<file path="src/rtl/lsq_data_mem_resp.sv">
// Memory-side responder for the LSQ arbiter: word-addressed data array,
// fixed-latency load pipeline and a credit-limited response FIFO.
module lsq_data_mem_resp #(
  parameter int AW_MEM = 6,
  parameter int LAT    = 2,
  parameter int QDEPTH = 4
) (
  input  logic        clk,
  input  logic        rst,
  input  logic        flsh,
  input  logic        st_req,
  input  logic [15:0] st_addr,
  input  logic [15:0] st_data,
  output logic        st_ack,
  input  logic        ld_req,
  input  logic [15:0] ld_addr,
  input  logic [5:0]  ld_idx,
  input  logic [5:0]  ld_phy,
  output logic        ld_ack,
  output logic        rsp_vld,
  input  logic        rsp_rdy,
  output logic [15:0] rsp_data,
  output logic [5:0]  rsp_idx,
  output logic [5:0]  rsp_phy,
  output logic        busy
);

  localparam int EW    = 28;
  localparam int PW    = (QDEPTH > 1) ? $clog2(QDEPTH) : 1;
  localparam int OW    = $clog2(QDEPTH + LAT) + 1;
  localparam int DEPTH = 1 << AW_MEM;

  logic [15:0]   mem [DEPTH];
  logic [EW-1:0] ld_ent;
  logic          push_vld;
  logic [EW-1:0] push_ent;
  logic [OW-1:0] stg_cnt;
  logic [OW-1:0] cnt;
  logic [OW-1:0] occ;
  logic [EW-1:0] fifo [QDEPTH];
  logic [PW-1:0] wr_ptr;
  logic [PW-1:0] rd_ptr;
  logic          pop;

  // Address bits above AW_MEM alias onto the same word.
  logic unused_addr_hi;
  assign unused_addr_hi = ^{ld_addr[15:AW_MEM], st_addr[15:AW_MEM]};

  // Stores always win arbitration; loads need a free credit and no flush.
  assign occ    = stg_cnt + cnt;
  assign busy   = (occ == OW'(QDEPTH));
  assign st_ack = st_req & rst;
  assign ld_ack = rst & ld_req & ~st_req & ~flsh & (occ < OW'(QDEPTH));

  always_ff @(posedge clk or negedge rst) begin
    if (!rst) begin
      for (int i = 0; i < DEPTH; i++) mem[i] <= '0;
    end else if (st_req) begin
      mem[st_addr[AW_MEM-1:0]] <= st_data;
    end
  end

  assign ld_ent = {mem[ld_addr[AW_MEM-1:0]], ld_idx, ld_phy};

  generate
    if (LAT == 1) begin : g_nopipe
      assign push_vld = ld_ack;
      assign push_ent = ld_ent;
      assign stg_cnt  = '0;
    end else begin : g_pipe
      localparam int NS = LAT - 1;
      logic [NS-1:0] vld;
      logic [EW-1:0] ent [NS];

      always_ff @(posedge clk or negedge rst) begin
        if (!rst) begin
          vld <= '0;
          for (int i = 0; i < NS; i++) ent[i] <= '0;
        end else begin
          if (flsh) begin
            vld <= '0;
          end else begin
            vld[0] <= ld_ack;
            for (int i = 1; i < NS; i++) vld[i] <= vld[i-1];
          end
          ent[0] <= ld_ent;
          for (int i = 1; i < NS; i++) ent[i] <= ent[i-1];
        end
      end

      always_comb begin
        stg_cnt = '0;
        for (int i = 0; i < NS; i++) stg_cnt = stg_cnt + OW'(vld[i]);
      end

      assign push_vld = vld[NS-1];
      assign push_ent = ent[NS-1];
    end
  endgenerate

  // Response handshake: rsp_* shows the FIFO head while rsp_vld is high and
  // holds steady until the edge where rsp_vld & rsp_rdy, which pops it.
  assign rsp_vld = (cnt != '0);
  assign pop     = rsp_vld & rsp_rdy;
  assign {rsp_data, rsp_idx, rsp_phy} = fifo[rd_ptr];

  function automatic logic [PW-1:0] ptr_inc(input logic [PW-1:0] p);
    return (p == PW'(QDEPTH - 1)) ? '0 : p + PW'(1);
  endfunction

  // Flush beats both a coincident push from the pipeline and a pop.
  always_ff @(posedge clk or negedge rst) begin
    if (!rst) begin
      wr_ptr <= '0;
      rd_ptr <= '0;
      cnt    <= '0;
      for (int i = 0; i < QDEPTH; i++) fifo[i] <= '0;
    end else if (flsh) begin
      wr_ptr <= '0;
      rd_ptr <= '0;
      cnt    <= '0;
    end else begin
      if (push_vld) begin
        fifo[wr_ptr] <= push_ent;
        wr_ptr       <= ptr_inc(wr_ptr);
      end
      if (pop) rd_ptr <= ptr_inc(rd_ptr);
      cnt <= cnt + OW'(push_vld) - OW'(pop);
    end
  end

endmodule
</file>
<file path="config.mk">
export PLATFORM = ihp-sg13g2
export DESIGN_NAME = lsq_data_mem_resp
export DESIGN_NICKNAME = d
export VERILOG_FILES = /design/src/rtl/lsq_data_mem_resp.sv
export SDC_FILE = /design/constraint.sdc
export NUM_CORES = 2
export LEC_CHECK = 0
export ABC_AREA = 1
export BUFFER_PORTS_ARGS = -buffer_cell sg13g2_buf_2
export CAP_MARGIN = 15
export CORE_MARGIN = 20
export CORE_UTILIZATION = 67
export DETAILED_ROUTE_END_ITERATION = 8
export PLACE_DENSITY = 0.85
export SLEW_MARGIN = 40
export SYNTH_ARGS = -nofsm -noshare
export SYNTH_HDL_FRONTEND = slang
export SYNTH_SLANG_ARGS = --single-unit
</file>
<file path="constraint.sdc">
create_clock -name clk -period 1.5 [get_ports clk]
set_input_delay 0.225 -clock clk [delete_from_list [all_inputs] [get_ports clk]]
set_output_delay 0.225 -clock clk [all_outputs]
set_load 0.005 [all_outputs]
</file>
==> reports/qor.csv <==
metric,value,unit
die footprint,0.197,mm²
Detail Placement HPWL,182,mm
share of cells above drive strength 1,14.0,%
WL/cell,37.0,µm
Avg Inst Size Synth,16.3,µm²
cell area after layout,0.124,mm²
violated checks,"fanout limit, setup timing",
H-tree Lvls,5,
Post-Layout Cell Count,7785,
placed instance count,7523,
via count,58000,
run status,"finished, violations left",
Relative slew margins,81.3,%
Pre-Repair DR Iteration Count,5,
#FFs+latches synth,1173,
Netlist Area Pre-Place,0.109,mm²
Max Fclk,634,MHz
final worst setup slack,-0.0779,ns
Slew @ Worst Pin,0.469,ns
DRC Markers,0,
clock sinks,1173,
clk_skew,0.0174,ns
Area Overhead vs Synth,13.7,%
DP Area,0.113,mm²
Root Buffer,buf_16,
"Remaining Overflow, GRT",0,
Pins Over Slew Limit,0,
max-cap check violation count,0,
GRT Total Usage,17.4,%
VDD IR max,19.0,mV
reg2reg start,g_pipe.vld$_DFF_PN0_,
"Clk Latency, worst-skew pair",0.43,ns
Core Region,0.162,mm²
number of fill cells,5563,
worst hold slack,0.122,ns
Cell variety after synth,29,
"Setup violations, final",9,
leakage power,3540,nW
Top Ports,98,
element type at the critical path end,output pin,
starting density of the core,67.6,%
Tapcells,0,
worst hold path type,input pin to asynchronous set/reset pin,
Max Root-Sink Buffers,4,
initial antenna violation count,0,
PwrDens,723,mW/mm²
Die Wd,444,µm
I/O Buffers,77,
register area share after synthesis,52.5,%
crit start category,flip-flop,
# rows,106,
total negative setup slack,-0.243,ns
Via density,7.45,
GPL Wtd Cong,0.525,
RSZ-0062 raised after global routing,yes,
1st-iter DRT viols,6569,
CTS tree,done,
Die Y,444,µm
WP data required,1.27,ns
fin crit share,105,%
pin count of the biggest net entering global routing,17,
Crit path arrival time,1.35,ns
Routed WL,288,mm
CP max FO,6,
TritonCTS Buffers,196,
vias in the first global route,52900,
Synthesis Warnings,1,
NumNets Final,7839,
net count after synthesis,6759,
max-fanout violation count,1,
clock period minus worst slack,1.58,ns
crit path from,rd_ptr[0]$_DFFE_PN0P_,
final hold vios,0,
global-route wire length before repair,407,mm
# diodes,0,
Post-Syn Instances,6693,
critical path class,flip-flop to output pin,
"Clk pin slew, worst setup/hold paths",0.03,ns
remaining antenna violation count,0,
==> registers in the layout, indices dropped and copies added (netlist names) <==
| register | count |
|---|---|
| wr_ptr | 2 |
| g_pipe.ent | 28 |
| g_pipe.vld | 1 |
| fifo | 112 |
| mem | 1024 |
| rd_ptr | 2 |
| cnt | 4 |
==> final timing paths <==
path / endpoint / depth (start not counted) / slack [ns]
max in group asynchronous: mem[491]$_DFFE_PN0P_ / 6 / 0.54
min in group clk: rd_ptr[0]$_DFFE_PN0P_ / 3 / 0.13
max: rsp_phy[5] / 6 / -0.08
min: fifo[88]$_DFFE_PN0P_ / 1 / 0.12
max reg2reg: cnt[3]$_DFF_PN0_ / 18 / -0.04
min reg2reg: mem[230]$_DFFE_PN0P_ / 2 / 0.28
==> stage by stage <==
step                      setup slack (ns)  utilization, %  power (mW)
after global routing                -0.213            76.9        91.6
after detailed placement            -0.487            70.1        57.4
after floorplan                      0.451               -        54.0
after CTS                          -0.0622            76.6        88.3
after global placement              -0.283            70.1        56.9
final                              -0.0779            76.9        90.0
==> Yosys cell counts (all sizes together) <==
| cell type | count | area (µm²) |
|---|---|---|
| a21o | 1 | 12.7 |
| a21oi | 216 | 1960 |
| a22oi | 28 | 304 |
| buf | 668 | 12400 |
| dfrbpq | 1173 | 57500 |
| inv | 261 | 1450 |
| nand2 | 2020 | 14700 |
| nand2b | 234 | 2130 |
| nand3 | 681 | 6180 |
| nand3b | 43 | 546 |
| nor2 | 106 | 777 |
| nor2b | 2 | 18.1 |
| nor3 | 28 | 261 |
| nor4 | 1 | 10.9 |
| o21ai | 1226 | 11100 |
| xnor2 | 4 | 58.1 |
| xor2 | 1 | 14.5 |
==> final cells by class <==
type / instances / area [µm²] / share of cell area [%]
multi-input combinational: 4591 / 38300 / 30.8
clock buffer: 210 / 9500 / 7.64
timing repair buffer: 1550 / 17600 / 14.2
sequential: 1173 / 57500 / 46.2
inverter: 261 / 1480 / 1.19
==> cells by family after synthesis <==
| group | Yosys count | synth area share [%] |
|---|---|---|
| xor+xnor | 5 | 0.0663 |
| compound gates | 1471 | 12.3 |
| flops | 1173 | 52.5 |
| simple gates | 3115 | 22.5 |
| buf+inv | 929 | 12.7 |
==> routing by layer <==
metal / global-route usage, % / wire [µm] / up-vias
Metal3: 25.7 / 116000 / 5424
Metal2: 42.5 / 124000 / 27400
Metal4: 3.27 / 45500 / 186
Metal1: - / - / 25000
Metal5: 0.107 / 1910 / -
==> worst max-delay path, stage by stage (launching register included) <==
cell	delay, ns
dfrbpq_2	0.23
buf_1	0.11
buf_8	0.08
buf_4	0.11
a21oi_1	0.12
a22oi_1	0.15
buf_2	0.12
==> what timing repair did <==
action	in CTS	in global routing
pin swaps	20	28
endpoints found under the hold margin	19	0
resized for setup	109	59
hold buffers	14	0
setup buffers	22	18
endpoints found under the setup margin	31	36
==> cells in the final DEF, fill, tap and decap left out, types with 29 or more instances in the layout <==
cell,count
inv_1,248
buf_1,739
nand2_2,31
dfrbpq_1,1168
nand2b_1,233
nand3_1,681
nand3b_1,43
o21ai_1,1226
buf_8,200
buf_16,233
nand2_1,1989
a21oi_1,187
buf_2,380
a21oi_2,29
buf_4,194
nor2_1,103
==> where the power goes <==
group,switching (mW),internal [mW]
Combinational,5.78,4.17
Clock,10.4,20.3
Sequential,1.67,47.7
Total,17.8,72.2
Note: power is estimated with default switching activity, not from simulation.
